$ cat src/rtl/compare_arbiter.sv
// compare_arbiter: shares one external combinational comparison unit between
// two requesters. A request is sampled in IDLE. The winner's operands are
// latched onto the cmp_* bus in ISSUE. The comparator result is captured with
// a one-cycle ack in RESP.
//
// Optional build macro: CMP_ARB_RR_EN
//   defined   -> round-robin on simultaneous requests (grant != last_grant)
//   undefined -> fixed priority, requester 0 wins contention
//
// Handshake: reqN is held high until ackN. ackN is a single-cycle pulse, and
// res/res_id are valid for requester N in the cycle ackN is high. A req still
// high after its ack is taken as a fresh request in the next IDLE cycle.
// Operands must be stable while req is high. They are latched at grant, so
// later changes do not affect the transaction in flight.
module compare_arbiter (
  input  logic       clk,
  input  logic       rst,
  input  logic       req0,
  input  logic       req1,
  input  logic [3:0] x0,
  input  logic [3:0] y0,
  input  logic [3:0] x1,
  input  logic [3:0] y1,
  input  logic [1:0] mode0,
  input  logic [1:0] mode1,
  input  logic       of0,
  input  logic       of1,
  output logic       ack0,
  output logic       ack1,
  output logic [8:0] res,
  output logic       res_id,
  output logic       busy,
  output logic [3:0] cmp_x,
  output logic [3:0] cmp_y,
  output logic [1:0] cmp_mode,
  output logic       cmp_of,
  input  logic [8:0] cmp_out,
  output logic [7:0] txn_cnt,
  output logic [1:0] state_dbg
);

  typedef enum logic [1:0] {
    S_IDLE  = 2'd0,
    S_ISSUE = 2'd1,
    S_RESP  = 2'd2
  } state_t;

  state_t     state_q, state_d;
  logic       ack0_q, ack0_d;
  logic       ack1_q, ack1_d;
  logic [8:0] res_q, res_d;
  logic       res_id_q, res_id_d;
  logic       busy_q, busy_d;
  logic [3:0] cmp_x_q, cmp_x_d;
  logic [3:0] cmp_y_q, cmp_y_d;
  logic [1:0] cmp_mode_q, cmp_mode_d;
  logic       cmp_of_q, cmp_of_d;
  logic [7:0] txn_cnt_q, txn_cnt_d;
  logic       grant_q, grant_d;
  logic       last_grant_q, last_grant_d;
  logic       any_req;
  logic       winner;

  // Arbitration: pick which requester would be granted if IDLE this cycle
  always_comb begin
    any_req = req0 | req1;
    winner  = 1'b0;
    if (req0 && req1) begin
`ifdef CMP_ARB_RR_EN
      winner = ~last_grant_q;
`else
      winner = 1'b0;
`endif
    end else if (req1) begin
      winner = 1'b1;
    end
  end

  // Next-state and next-output computation; everything holds by default
  always_comb begin
    state_d      = state_q;
    ack0_d       = 1'b0;
    ack1_d       = 1'b0;
    res_d        = res_q;
    res_id_d     = res_id_q;
    cmp_x_d      = cmp_x_q;
    cmp_y_d      = cmp_y_q;
    cmp_mode_d   = cmp_mode_q;
    cmp_of_d     = cmp_of_q;
    txn_cnt_d    = txn_cnt_q;
    grant_d      = grant_q;
    last_grant_d = last_grant_q;

    unique case (state_q)
      S_IDLE: begin
        if (any_req) begin
          grant_d      = winner;
          last_grant_d = winner;
          if (winner) begin
            cmp_x_d    = x1;
            cmp_y_d    = y1;
            cmp_mode_d = mode1;
            cmp_of_d   = of1;
          end else begin
            cmp_x_d    = x0;
            cmp_y_d    = y0;
            cmp_mode_d = mode0;
            cmp_of_d   = of0;
          end
          state_d = S_ISSUE;
        end
      end
      S_ISSUE: begin
        // The cmp_* bus has been stable for a full cycle, so cmp_out is settled
        res_d     = cmp_out;
        res_id_d  = grant_q;
        ack0_d    = ~grant_q;
        ack1_d    = grant_q;
        txn_cnt_d = txn_cnt_q + 8'd1;
        state_d   = S_RESP;
      end
      S_RESP: begin
        // Requests are not sampled here, so the ack pulse cannot re-trigger
        state_d = S_IDLE;
      end
      default: begin
        state_d = S_IDLE;
      end
    endcase

    busy_d = (state_d != S_IDLE);
  end

  // State and registered outputs; reset drops any in-flight transaction
  always_ff @(posedge clk or posedge rst) begin
    if (rst) begin
      state_q      <= S_IDLE;
      ack0_q       <= 1'b0;
      ack1_q       <= 1'b0;
      res_q        <= 9'h000;
      res_id_q     <= 1'b0;
      busy_q       <= 1'b0;
      cmp_x_q      <= 4'd0;
      cmp_y_q      <= 4'd0;
      cmp_mode_q   <= 2'd0;
      cmp_of_q     <= 1'b0;
      txn_cnt_q    <= 8'd0;
      grant_q      <= 1'b0;
      last_grant_q <= 1'b1;
    end else begin
      state_q      <= state_d;
      ack0_q       <= ack0_d;
      ack1_q       <= ack1_d;
      res_q        <= res_d;
      res_id_q     <= res_id_d;
      busy_q       <= busy_d;
      cmp_x_q      <= cmp_x_d;
      cmp_y_q      <= cmp_y_d;
      cmp_mode_q   <= cmp_mode_d;
      cmp_of_q     <= cmp_of_d;
      txn_cnt_q    <= txn_cnt_d;
      grant_q      <= grant_d;
      last_grant_q <= last_grant_d;
    end
  end

  assign ack0      = ack0_q;
  assign ack1      = ack1_q;
  assign res       = res_q;
  assign res_id    = res_id_q;
  assign busy      = busy_q;
  assign cmp_x     = cmp_x_q;
  assign cmp_y     = cmp_y_q;
  assign cmp_mode  = cmp_mode_q;
  assign cmp_of    = cmp_of_q;
  assign txn_cnt   = txn_cnt_q;
  assign state_dbg = state_q;

endmodule

$ cat config.mk
export PLATFORM = ihp-sg13g2
export DESIGN_NAME = compare_arbiter
export DESIGN_NICKNAME = d
export VERILOG_FILES = /design/src/rtl/compare_arbiter.sv
export SDC_FILE = /design/constraint.sdc
export NUM_CORES = 1
export LEC_CHECK = 0
export BUFFER_PORTS_ARGS = -buffer_cell sg13g2_buf_2
export CAP_MARGIN = 0
export CORE_UTILIZATION = 35
export DETAILED_ROUTE_END_ITERATION = 7
export GPL_TIMING_DRIVEN = 0
export PLACE_DENSITY = 0.64
export SLEW_MARGIN = 20
export SYNTH_ARGS = -nofsm -noshare
export SYNTH_HDL_FRONTEND = slang
export SYNTH_SLANG_ARGS = --single-unit
export TNS_END_PERCENT = 50
$ cat constraint.sdc
create_clock -name clk -period 1 [get_ports clk]
set_clock_uncertainty 0.15 [all_clocks]
set_input_delay 0.15 -clock clk [delete_from_list [all_inputs] [get_ports clk]]
set_output_delay 0.15 -clock clk [all_outputs]
set_load 0.05 [all_outputs]
Word level (Yosys, flattened, before mapping)
Cells that the tools add are included.
{"block": "totals", "elab_cells": 30, "inputBits": 35, "register_bits": 35}
{"block": "classes", "reduce_logical": 4, "n_addsub": 1, "mux": 10, "eq_ne": 1, "bitwise": 2}
{"cell": "$add A8 B1 Y8 const B", "n": 1}
{"cell": "$mux W4", "n": 2}
{"cell": "$mux W1", "n": 5}
{"cell": "$mux W2", "n": 2}
{"cell": "$pmux W2 S2", "n": 1}
{"cell": "$eq A2 B1 Y1 const B", "n": 1}
{"cell": "$logic_not A2 Y1", "n": 1}
{"cell": "$reduce_and A2 Y1", "n": 1}
{"cell": "$reduce_bool A2 Y1", "n": 1}
{"cell": "$logic_and A1 B1 Y1", "n": 1}
{"cell": "$not A1 Y1", "n": 1}
{"cell": "$or A1 B1 Y1", "n": 1}

Logic depth before layout (Yosys ltp)
Gate-level depths: netlist of run 1.
{"block": "logic_depth", "depth_word": 4, "depth_mapped": 5, "mapped_depth_nobuf": 4}

Worst setup path before layout of run 1
OpenSTA, ideal clock, no wires.
{"block": "synth_path", "path_kind": "register to register", "startpoint": "reg state_q[0], in the netlist state_dbg[0]", "endpoint": "reg txn_cnt_q[4], in the netlist txn_cnt[4]", "stages_incl_launch_ff": 5, "setup_time_ns": 0.130, "required_ns": 0.720, "arrival_time_ns": 0.818, "path_slack_ns": -0.098, "path_cell_list": "dfrbpq_1 nand2b_2 inv_4 nand4_1 xnor2_1"}
{"block": "synth_via", "elab_chain_len": 1}
{"element": "start: declaration", "line": "48", "source": "state_t state_q, state_d;"}
{"element": "start signal: assignment", "line": "151", "source": "state_q <= state_d;"}
{"element": "$eq A2 B1 Y1", "line": "94", "source": "unique case (state_q)"}
{"element": "end signal: assignment", "line": "161", "source": "txn_cnt_q <= txn_cnt_d;"}
{"element": "end: declaration", "line": "58", "source": "logic [7:0] txn_cnt_q, txn_cnt_d;"}
No other way between the ends.
A chain may end at the register's enable or synchronous reset.

Final worst setup path of run 1
{"block": "layout_path", "startpoint": "reg state_q[1], in the netlist state_dbg[1]", "endpoint": "reg res_q[1], in the netlist res[1]"}
{"block": "layout_via", "elab_chain_len": 1}
{"element": "$eq A2 B1 Y1", "line": "94"}
{"element": "end signal: assignment", "line": "154", "source": "res_q <= res_d;"}
{"element": "end: declaration", "line": "51", "source": "logic [8:0] res_q, res_d;"}
No other way between the ends.

==> results of run 1 <==
## logic make-up (layout without fill, tap and decap cells)
kind of cell,count (synthesis),in the layout,share of synthesized area (%)
XOR/XNOR,8,8,4.241
AND/OR/NAND/NOR,17,17,6.826
flip-flops,35,35,62.62
AO/OA/AOI/OAI,2,2,0.7952
multiplexers,32,32,21.21
buffers and inverters,9,118,4.307
## final cells by class
cell class	instances	area, um2
buffer	3	70.76
clock buffer	9	130.6
clock inverter	5	27.22
fill	438	3710
inverter	5	34.47
multi-input combinational	59	916.3
sequential	35	1724
timing repair buffer	96	1023
## synth_stat cells
master,number
sg13g2_dfrbpq_1,35
sg13g2_mux2_1,32
sg13g2_xnor2_1,6
sg13g2_inv_1,4
sg13g2_nand2_1,4
sg13g2_buf_8,3
sg13g2_and2_1,2
sg13g2_nand3_1,2
sg13g2_nor4_2,2
sg13g2_xor2_1,2
sg13g2_a21o_1,1
sg13g2_a21oi_1,1
sg13g2_buf_4,1
sg13g2_inv_4,1
sg13g2_nand2b_2,1
sg13g2_nand4_1,1
sg13g2_nor2_1,1
sg13g2_nor2_2,1
sg13g2_nor2b_2,1
sg13g2_nor3_1,1
sg13g2_or3_1,1
## how the worst max path moves through the flow
stage / from / end / slack, ps
after floorplan: state_dbg[0] / txn_cnt[4] / -100
after global placement: req1 / cmp_y[2] / -30
after detailed placement: req1 / cmp_of / -300
after CTS: state_dbg[1] / txn_cnt[6] / 0.4
after global routing: state_dbg[1] / txn_cnt[6] / -20
final: state_dbg[1] / res[1] / 20
## layer usage
| layer | part of all wire, % | vias to the layer above | global-route usage, % |
|---|---|---|---|
| Metal1 | - | 596 | - |
| Metal2 | 54 | 474 | 13.85 |
| Metal3 | 46 | 4 | 8.402 |
| Metal4 | 0.16 | 0 | 0 |
| Metal5 | 0 | - | 0 |
## worst max-delay path, delay by kind of cell (launching register included)
kind                   cells  cell delay [ps]
AND/OR/NAND/NOR            1              150
flip-flops                 1              190
buffers and inverters      3              210
multiplexers               1              160
## per-stage QoR
step	util, %	hold WS, ps	TNS [ps]
floorplan	-	93.51	-2046
detailed placement	44.81	114.2	-5188
CTS	49.80	44.44	0
finish	51.41	55.17	0
global route	51.41	39.70	-65.82
global placement	43.95	109.3	-188.9
## flip-flops by register name (all words and copies together), names as in the netlist
signal     cells
ack0           1
ack1           1
busy           1
cmp_mode       2
cmp_of         1
cmp_x          4
cmp_y          4
grant_q        1
res            9
res_id         1
state_dbg      2
txn_cnt        8
## power by group
group          internal, mW  switching, mW
registers              2.78          0.252
clock network         0.344          0.325
logic                  1.15           1.55
## timing repair
item | CTS | global route
setup endpoints to repair | 16 | 12
hold endpoints to repair | 10 | 0
setup buffers | 2 | 7
hold buffers | 10 | 0
cloned | 0 | 0
pin swaps | 0 | 6
resized for setup | 11 | 11
==> results list, run 1 <==
- Run status: finished, final reports clean
- When the netlist entered floorplanning its net count stood at 138.
* Ordered list of cells on the worst path: nand2b_2 > inv_4 > buf_8 > buf_16 > mux2_1
- Along the worst hold path, the cell count comes to 3.
- The first detailed-routing pass took 4 iterations.
- In this run the deepest clock path goes through 2 buffers.
* CP Max Fanout: 8
- The initial utilization of the core area, before any placement, comes to 35.85%.
* Skew-Pair Late Insertion Delay: 220 ps
- Sequential share of the synthesized area: 62.62%
* Routed length on Metal2: 3.131 mm
- Setup slack, reg-to-reg: 20 ps
- Area growth from synthesis to final layout: 43.41%
- After floorplanning, the core was divided into 23 placement rows.
- In this run the number of H-tree levels came out at 3.
- CTS Root Cell: sg13g2_buf_4
* Global-route wire length before repair: 8.661 mm
* Transition time at the pin with the least slew margin: 224.5 ps
* Final setup violation count: 0
- Gate count after technology mapping: 103
* Final setup slack of the worst path: 17.20 ps
- The mapped netlist covers 0.002738 mm2.
- Finished Cell Area: 0.003926 mm2
* Leftover overflow at the end of global routing: 0
* Most area-hungry cell type in the Yosys netlist: sg13g2_dfrbpq_1
- Final Wtd Congestion: 0.5720
* Sink Count: 35
- Total Metal4 wirelength after detailed routing: 9 um
- For this run, the number of Yosys warnings is 1.
- Worst setup slack after placement: -302.8 ps
* Critical Setup Path Class: reg -> reg
- Clock-pin slew on the worst setup and hold paths: 40 ps
- Number of tapcells: 0
- Endpoint kind of the worst setup timing path: register
* DRC violation total after the first TritonRoute iteration: 48
* Aggregate routed wire length: 5.775 mm
- After detailed placement, the total cell area comes to 0.003422 mm2.
- Fmax: 1018 MHz
- The detailed router placed 1074 vias in this run.
* Number of placed instances, taps included: 180
- Final non-filler cell total: 212
- Across every metal layer, demand over resource in global routing totals 5.388%.
- The min-delay analysis places its worst path in the category in -> reg.
- The endpoint identified for the worst register-to-register timing path is res[1].
* R2R cell count: 5
* Time the final worst path needs with I/O delays and setup: 982.8 ps
- The design draws 6.402 mW.
- The total count of max-transition violations in the final report was 0.
* RSZ-0062 raised after global routing: yes
- Hold Vio Cnt, Final: 0
* Endpoint, Worst Hold: cmp_x[2]
- The worst hold path begins at x1[2].
- Entering global routing, the biggest net connects 9 pins.
- Total Nets Final: 244
- The die is 123.4 um tall.
- Total power per unit cell area: 1630 mW/mm2
* Maximum VDD drop: 20570 uV
- Post-Syn Area per Cell: 26.58 um2
* Period utilization: 98.28%
- Most common library cell in the layout ignoring fill and taps: sg13g2_buf_2
* Number of top-level pins: 69
* Via count of the first global-routing pass: 1218
- DRC Markers: 0
- Clock tree synthesis inserted a total of 9 buffers.
* Max stage delay cell, worst path: sg13g2_dfrbpq_2
* Leakage power: 259.8 nW
* TritonCTS clock tree: done
* Number of max-cap violations: 0
- Share of final-layout standard cells stronger than drive strength 1: 46.70%
- The number of antenna violations at the first check in global routing was 0.
* Placed wire-length estimate: 4.484 mm
* Synth top area share: 62.62%
- Nature of the critical path startpoint: register
- For this run, the slowest stage of the critical path takes 190 ps.
* DR vias/cell: 5.066
* Most frequent cells in the layout: sg13g2_buf_2 (67), sg13g2_mux2_1 (32), sg13g2_dfrbpq_1 (30)
- From left edge to right edge, the die measures 123.4 um.
* Antenna diodes: 0
- Port buffering added 68 buffers.
- Flop and latch count out of synthesis: 35
- Top post-synthesis cells by area: sg13g2_dfrbpq_1 (63%), sg13g2_mux2_1 (21%), sg13g2_xnor2_1 (3.2%), sg13g2_buf_8 (2.6%), sg13g2_nor4_2 (1.6%)
* Number of distinct library cells after synthesis: 21
* Average routed wire per standard cell: 27.24 um
- In this run the remaining antenna-violating nets after routing total 0.
* CP required: 960 ps
* Relative slew slack: 91.05%
- Arr. time, crit path: 940 ps
- The total area inside the core boundary comes to 0.007637 mm2.
* R2R Path Start: state_dbg[1]
- The max-fanout violation count is 0.
- The floorplan step defined a die boundary enclosing 0.01524 mm2.
- The routed design uses 2.635 mm of Metal3 wire.
Note: power is estimated with default switching activity, not from simulation.
==> run 2: changes to the inputs <==
--- a/config.mk
+++ b/config.mk
@@ -7,6 +7,8 @@
 export LEC_CHECK = 0
 export BUFFER_PORTS_ARGS = -buffer_cell sg13g2_buf_2
 export CAP_MARGIN = 0
+export CORE_ASPECT_RATIO = 1.5
+export CORE_MARGIN = 30
 export CORE_UTILIZATION = 35
 export DETAILED_ROUTE_END_ITERATION = 7
 export GPL_TIMING_DRIVEN = 0
==> run 2 against run 1 <==
  * Flip-flop and latch count unchanged
  * Routed wire length up 17%
  * Cell count decreased by 2.4%
  * Global-route usage shrank 1.1 points
  * Largest cell class unchanged
  * Utilization shrank 0.17 points
  * Total power is essentially flat
  * Hold slack worse by 0.72 ps
  * Clock power down 0.6%
  * Combinational power hardly changed
  * First-iteration DRC count fell by 31%
  * Die area increased by 46%
==> results list, run 2 (synthesis results as in run 1) <==
- The final estimated routing congestion in global placement is 0.5800 (was 0.5720).
- Global-route wire length before repair: 9.568 mm (was 8.661 mm)
- Most common library cell in the layout ignoring fill and taps: sg13g2_buf_2 (unchanged)
- The remaining routing DRC violations was 0 (unchanged).
* Arr. time, crit path: 920 ps (was 940 ps)
* R2R Path Start: state_dbg[1] (unchanged)
- The combinational fraction of design power is 42.3% (was 42.2%).
- Worst hold margin: 54.45 ps (was 55.17 ps)
- The category of the most critical setup path was reg -> reg (unchanged).
- The power density normalized to cell area was 1650 mW/mm2 (was 1630 mW/mm2).
* Via count of the first global-routing pass: 1210 (was 1218)
- The average via count per standard cell was 5.285 (was 5.066).
- Most frequent cells in the layout: sg13g2_buf_2 (73), sg13g2_mux2_1 (32), sg13g2_dfrbpq_1 (30) (was sg13g2_buf_2 (67), sg13g2_mux2_1 (32), sg13g2_dfrbpq_1 (30)).
- The TritonCTS buffer count is 9 (unchanged).
* CTS Root Cell: sg13g2_buf_4 (unchanged)
- The Metal4 capacity usage during global routing was 0% (unchanged).
- The number of antenna violations at the first check in global routing came to 0 (unchanged).
- The switching portion of total power is 33.68% (was 33.29%).
- The overall routing resource usage is 4.257% (was 5.388%).
- Critical Path Stages: 5 (unchanged)
- The family with the most delay on the worst path is buffers and inverters (unchanged).
- Relative slew slack: 91.82% (was 91.05%)
- Die height: 168.3 um (was 123.4 um)
- Number of top-level pins: 69 (unchanged)
- The required time of the critical path came to 950 ps (was 960 ps).
- The largest net degree at the start of global routing came to 9 (unchanged).
- Metal3 usage in global routing: 6.788% (was 8.402%)
- End point of the critical path: res[2] (was res[1])
* Worst Setup SP: state_dbg[1] (unchanged)
* Area of the die: 0.02226 mm2 (was 0.01524 mm2)
- The maximum clock frequency was 1032 MHz (was 1018 MHz).
- The maximum count of clock buffers along a single path is 2 (unchanged).
- The count of endpoints failing hold in the final timing report came to 0 (unchanged).
* Final non-filler cell total: 207 (was 212)
* Nature of the critical path startpoint: register (unchanged)
- The static leakage was 263.5 nW (was 259.8 nW).
- Crit path largest cell delay: 190 ps (about the same)
- Most Used Layer, Global Route: Metal2 (unchanged)
* Final setup slack of the worst path: 30.70 ps (was 17.20 ps)
- The total wire length after detailed routing is 6.728 mm (was 5.775 mm).
- Setup slack, reg-to-reg: 30 ps (was 20 ps)
- The insertion delay of the later-clocked pin in the worst-skew pair came to 220 ps (about the same).
- The post-placement setup slack was -305.7 ps (was -302.8 ps).
- DRT antenna net count: 0 (unchanged)
* Power share of the sequential group: 47.3% (was 47.4%)
- Area of the core: 0.007570 mm2 (was 0.007637 mm2)
- Switching power summed over all nets: 2.155 mW (was 2.131 mW)
* Internal Dissipation: 4.244 mW (was 4.270 mW)
- The initial core utilization is 36.17% (was 35.85%).
- The number of flip-flops under the largest register name was 9 (unchanged).
- Number of placed instances, taps included: 179 (was 180)
- The destination of the worst register-to-register timing path is res[2] (was res[1]).
- The cell area after layout is 0.003879 mm2 (was 0.003926 mm2).
* Time the final worst path needs with I/O delays and setup: 969.3 ps (was 982.8 ps)
* Number of tapcells: 0 (unchanged)
* Final setup violation count: 0 (unchanged)
- Average routed wire per standard cell: 32.50 um (was 27.24 um)
- RSZ-0062 raised after global routing: yes (unchanged).
- Metal2 Usage GRT: 10.67% (was 13.85%)
* Max stage delay cell, worst path: sg13g2_dfrbpq_2 (unchanged)
- The layout overhead on the synthesized area is 41.68% (was 43.41%).
* Part of the total power dissipated in the clock network: 10.4% (was 10.5%)
- Period utilization: 96.93% (was 98.28%)
- The slew at the pin closest to its max-slew limit was 205.2 ps (was 224.5 ps).
* Number of max-fanout violations in the final report: 0 (unchanged)
- The row count was 28 (was 23).
- Total Nets Final: 239 (was 244)
- Antenna diodes: 0 (unchanged)
- The total of max-cap violations was 0 (unchanged).
* Worst hold path type: in -> reg (unchanged)
* TritonCTS clock tree: done (unchanged)
- The vias after detailed routing came to 1094 (was 1074).
* Clock-pin slew on the worst setup and hold paths: 40 ps (about the same)
* CP Max Fanout: 8 (unchanged)
- Placed wire-length estimate: 5.415 mm (was 4.484 mm)
* H-Tree Depth: 3 (unchanged)
- The horizontal die dimension was 132.2 um (was 123.4 um).
- The count of fill cells added during filler insertion is 416 (was 438).
* Placed cell areas: 0.003415 mm2 (was 0.003422 mm2)
- The fraction of final layout cells with drive strength greater than 1 came to 49.28% (was 46.70%).
- The total count of max-transition violations in the final report is 0 (unchanged).
* Leftover overflow at the end of global routing: 0 (unchanged)
- The clock sink count was 35 (unchanged).
- Run status: finished, final reports clean (unchanged)
- The number of buffer and inverter stages on the critical path is 3 (unchanged).
- The type of destination of the critical path is a register (unchanged).
- The count of input and output buffers came to 68 (unchanged).
* Detailed Routing Iterations Pass 1: 4 (unchanged)
- The depth of the most critical reg-to-reg path was 5 (unchanged).
- Ordered list of cells on the worst path: nand2b_2 > inv_4 > buf_8 > buf_16 > mux2_1 (unchanged)
- DRC violation total after the first TritonRoute iteration: 33 (was 48)
* Maximum VDD drop: 8032 uV (was 20570 uV)
==> run 2: worst min path at each step <==
stage / start / endpoint / cells after the start
CTS: of1 / cmp_of / 3
finish: of1 / cmp_of / 3
floorplan: grant_q / ack0 / 1
global placement: grant_q / ack0 / 1
global route: y1[0] / cmp_y[0] / 3
detailed placement: grant_q / ack0 / 1
==> run 2: per-layer routing <==
layer,wire (um),vias to the layer above,part of all wire (%)
Metal4,67,0,1.0
Metal2,3625,493,54
Metal5,0,-,0
Metal1,-,591,-
Metal3,3035,10,45
==> run 2: power groups by stage <==
| stage | sequential (mW) | combinational (mW) | clock, mW |
|---|---|---|---|
| finish | 3.03 | 2.71 | 0.665 |
| detailed placement | 3.04 | 2.51 | 0 |
| global placement | 3.02 | 2.46 | 0 |
| CTS | 3.03 | 2.63 | 0.689 |
| floorplan | 3.98 | 0.785 | 0 |
| global route | 3.09 | 2.86 | 0.743 |
==> run 2: layout make-up <==
class                           count  area (um2)  share of cell area [%]
Timing Repair Buffer               91       983.4                   25.35
Clock inverter                      5       27.22                  0.7016
Clock buffer                        9       130.6                   3.368
Buffer                              3       70.76                   1.824
Inverter                            5       34.47                  0.8887
Multi-Input combinational cell     59       909.0                   23.43
Sequential cell                    35        1724                   44.43
==> run 2: through the flow <==
stage               setup TNS [ps]  power [mW]  util, %
global placement            -128.6       5.478    44.34
global route                -70.94       6.690    51.25
floorplan                    -2046       4.764        -
finish                           0       6.399    51.25
CTS                         -86.65       6.354    50.10
detailed placement           -9634       5.549    45.11
==> run 2: what timing repair did <==
item / 4_1_cts / 5_1_grt
pin swaps: 0 / 6
setup buffers: 1 / 4
endpoints found under the hold margin: 10 / 0
resized for setup: 12 / 10
endpoints found under the setup margin: 36 / 33
hold buffers: 10 / 0
==> run 2: worst min-delay path: stages <==
cell and delay (ps):
sg13g2_buf_2 50, sg13g2_mux2_1 80, sg13g2_mux2_1 80
==> run 3: changes to the inputs <==
--- a/config.mk
+++ b/config.mk
@@ -9,10 +9,11 @@
 export CAP_MARGIN = 0
 export CORE_ASPECT_RATIO = 1.5
 export CORE_MARGIN = 30
-export CORE_UTILIZATION = 35
+export CORE_UTILIZATION = 30
 export DETAILED_ROUTE_END_ITERATION = 7
 export GPL_TIMING_DRIVEN = 0
-export PLACE_DENSITY = 0.64
+export HOLD_SLACK_MARGIN = 0.12
+export PLACE_DENSITY = 0.56
 export SLEW_MARGIN = 20
 export SYNTH_ARGS = -nofsm -noshare
 export SYNTH_HDL_FRONTEND = slang
==> run 3 against run 2 <==
  * Hold slack better by 63 ps
  * Critical path type unchanged
  * Non-clock buffer count increased by 23
  * Routed wire length is 8.5% higher
  * Flip-flop and latch count unchanged
  * First-iteration DRC count rose by 9.1%
  * Count of clock-buffer cells in the layout stayed put
  * Clock power grew 1%
  * Final area increased by 8.0%
  * Sequential power about the same
  * Via count is 7.2% higher
  * Worst setup slack lost 20 ps
==> results list, run 3 (synthesis results as in run 1) <==
- Run status: finished, final reports clean (unchanged)
- The count of endpoints failing hold in the final timing report was 0 (unchanged).
- The worst path arrival time was 930 ps (was 920 ps).
* Detailed Routing Iterations Pass 1: 4 (unchanged)
- The worst hold endpoint was ack0 (was cmp_of).
* Power share of the sequential group: 47.3% (about the same)
* Most common library cell in the layout ignoring fill and taps: sg13g2_buf_2 (unchanged)
- Area growth from synthesis to final layout: 53.02% (was 41.68%)
- DRT antenna net count: 0 (unchanged)
- Slew Limit Fails: 0 (unchanged)
- The routed length on Metal4 came to 25 um (was 67 um).
- The clock tree from TritonCTS is done (unchanged).
* Relative slew slack: 90.26% (was 91.82%)
- The number of flip-flops under the largest register name was 9 (unchanged).
* Number of top-level pins: 69 (unchanged)
- The accumulated negative setup slack came to 0 ps (unchanged).
- Final Util: 47.51% (was 51.25%)
* Leftover overflow at the end of global routing: 0 (unchanged)
- The first-pass GRT wire length came to 10.68 mm (was 9.568 mm).
* Part of the total power dissipated in the clock network: 10.5% (was 10.4%)
- The floorplan die height came to 177 um (was 168.3 um).
- RSZ-0062 raised after global routing: yes (unchanged)
- Internal Dissipation: 4.213 mW (was 4.244 mW)
- Effective utilization at floorplan: 31.05% (was 36.17%)
- Routed length on Metal2: 4.177 mm (was 3.625 mm)
- Hold path startpoint: grant_q (was of1)
- Average routed wire per standard cell: 31.73 um (was 32.50 um)
- The horizontal die dimension came to 138 um (was 132.2 um).
* PnR Total Power: 6.380 mW (was 6.399 mW)
- Maximum buffer depth of the clock tree: 2 (unchanged)
- The power spent charging and discharging nets came to 2.167 mW (was 2.155 mW).
- The worst setup slack for register-to-register paths was 10 ps (was 30 ps).
- The power density normalized to cell area came to 1523 mW/mm2 (was 1650 mW/mm2).
- The number of cells after detailed placement was 179 (unchanged).
- Skew-Pair Late Insertion Delay: 220 ps (about the same)
- The register clock-pin slew on the reported worst setup and hold paths is 40 ps (about the same).
- The number of setup violations in the final report was 0 (unchanged).
* Total Nets Final: 262 (was 239)
- Endpoint kind of the worst setup timing path: register (unchanged)
- The vias after detailed routing was 1173 (was 1094).
- The startpoint type of the worst setup path is a register (unchanged).
* Final non-filler cell total: 230 (was 207)
- The combinational fraction of design power came to 42.2% (was 42.3%).
* Antenna violations before repair: 0 (unchanged)
- The fraction of final layout cells with drive strength greater than 1 came to 42.17% (was 49.28%).
- Time the final worst path needs with I/O delays and setup: 989.1 ps (was 969.3 ps)
- The category of the most critical setup path is reg -> reg (unchanged).
- Area of the die: 0.02443 mm2 (was 0.02226 mm2)
* Number of max-fanout violations in the final report: 0 (unchanged)
- The DRC violation total after the first TritonRoute iteration was 36 (was 33).
- The post-placement setup slack is -313.7 ps (was -305.7 ps).
- Overall track demand over capacity in global routing: 4.218% (was 4.257%)
- The core region area was 0.008818 mm2 (was 0.007570 mm2).
- The final estimated routing congestion in global placement was 0.5779 (was 0.5800).
* Finished Cell Area: 0.004189 mm2 (was 0.003879 mm2)
- Aggregate routed wire length: 7.298 mm (was 6.728 mm)
- The maximum clock frequency came to 1011 MHz (was 1032 MHz).
- Worst hold path depth: 1 (was 3)
- The worst hold-check path type is reg -> reg (was in -> reg).
- Placed wire-length estimate: 5.538 mm (was 5.415 mm)
* Final setup slack of the worst path: 10.87 ps (was 30.70 ps)
- Leakage power: 325.9 nW (was 263.5 nW)
- The slew at the pin closest to its max-slew limit was 244.1 ps (was 205.2 ps).
- Routed Metal3 length: 3.095 mm (was 3.035 mm)
- The launch point of the worst reg-to-reg path is txn_cnt[3] (was state_dbg[1]).
- Period utilization: 98.91% (was 96.93%)
- The count of H-tree levels built during CTS is 3 (unchanged).
- The count of input and output buffers was 68 (unchanged).
* Via count of the first global-routing pass: 1329 (was 1210)
* CTS Root Cell: sg13g2_buf_4 (unchanged)
- The average via count per standard cell is 5.100 (was 5.285).
- The antenna diode count was 0 (unchanged).
- The required time of the critical path is 940 ps (was 950 ps).
* Sink Count: 35 (unchanged)
- R2R cell count: 3 (was 5)
* Placed cell areas: 0.003415 mm2 (unchanged)
- The largest driver fanout on the critical path is 4 (was 8).
- The total of max-cap violations was 0 (unchanged).
- The switching portion of total power is 33.96% (was 33.68%).
- The TritonCTS buffer count is 9 (unchanged).
- Most frequent cells in the layout: sg13g2_buf_2 (67), sg13g2_mux2_1 (32), sg13g2_dlygate4sd3_1 (32) (was sg13g2_buf_2 (73), sg13g2_mux2_1 (32), sg13g2_dfrbpq_1 (30))
- Number of tapcells: 0 (unchanged)
- Pin count of the biggest net entering global routing: 9 (unchanged)
- The remaining routing DRC violations was 0 (unchanged).
* R2r endpoint: txn_cnt[6] (was res[2])
- The worst hold slack was 117.8 ps (was 54.45 ps).
- Maximum VDD drop: 7771 uV (was 8032 uV)
- The row count came to 30 (was 28).
-- run 3: changes by cell type in the layout (fill, tap and decap cells not counted), sizes merged --
cell / previous run / this run
dlygate4sd3: 10 / 32
buf: 93 / 94
-- run 3: critical path: stages, from the launching register on --
cell and delay [ps]:
sg13g2_dfrbpq_2 200, sg13g2_nand3_1 180, sg13g2_nor4_2 190, sg13g2_xor2_1 140
-- run 3: how the worst max path moves through the flow --
stage / startpoint / end / slack (ps) / depth (start not counted)
global route: state_dbg[1] / txn_cnt[5] / -20 / 4
CTS: state_dbg[1] / cmp_of / 4 / 5
detailed placement: req1 / cmp_of / -310 / 6
floorplan: state_dbg[0] / txn_cnt[4] / -100 / 4
global placement: req1 / cmp_y[2] / -40 / 5
finish: txn_cnt[3] / txn_cnt[6] / 10 / 3
-- run 3: area by class of cell --
type	count	area (um2)
Fill cell	498	4629
Inverter	5	34.47
Multi-Input combinational cell	59	909.0
Clock inverter	5	27.22
Timing Repair Buffer	114	1294
Sequential cell	35	1724
Buffer	3	70.76
Clock buffer	9	130.6
-- run 3: metal layers --
| layer | share of wire [%] | vias to the layer above | global-route usage (%) |
|---|---|---|---|
| Metal5 | 0 | - | 0 |
| Metal1 | - | 634 | - |
| Metal4 | 0.34 | 0 | 0 |
| Metal2 | 57 | 534 | 10.99 |
| Metal3 | 42 | 5 | 6.439 |
-- run 3: what timing repair did --
action                     4_1_cts  5_1_grt
setup buffers                    4        2
setup endpoints to repair       18       11
pin swaps                        3        3
hold buffers                    32        0
gates resized for setup         13        4
hold endpoints to repair        21        0
gates cloned                     0        0
-- run 3: power groups by stage --
stage	logic, mW	clock network [mW]	registers [mW]
after floorplan	0.785	0	3.98
after global routing	2.84	0.752	3.08
final	2.69	0.672	3.02
after CTS	2.74	0.694	3.03
after global placement	2.46	0	3.02
after detailed placement	2.52	0	3.03
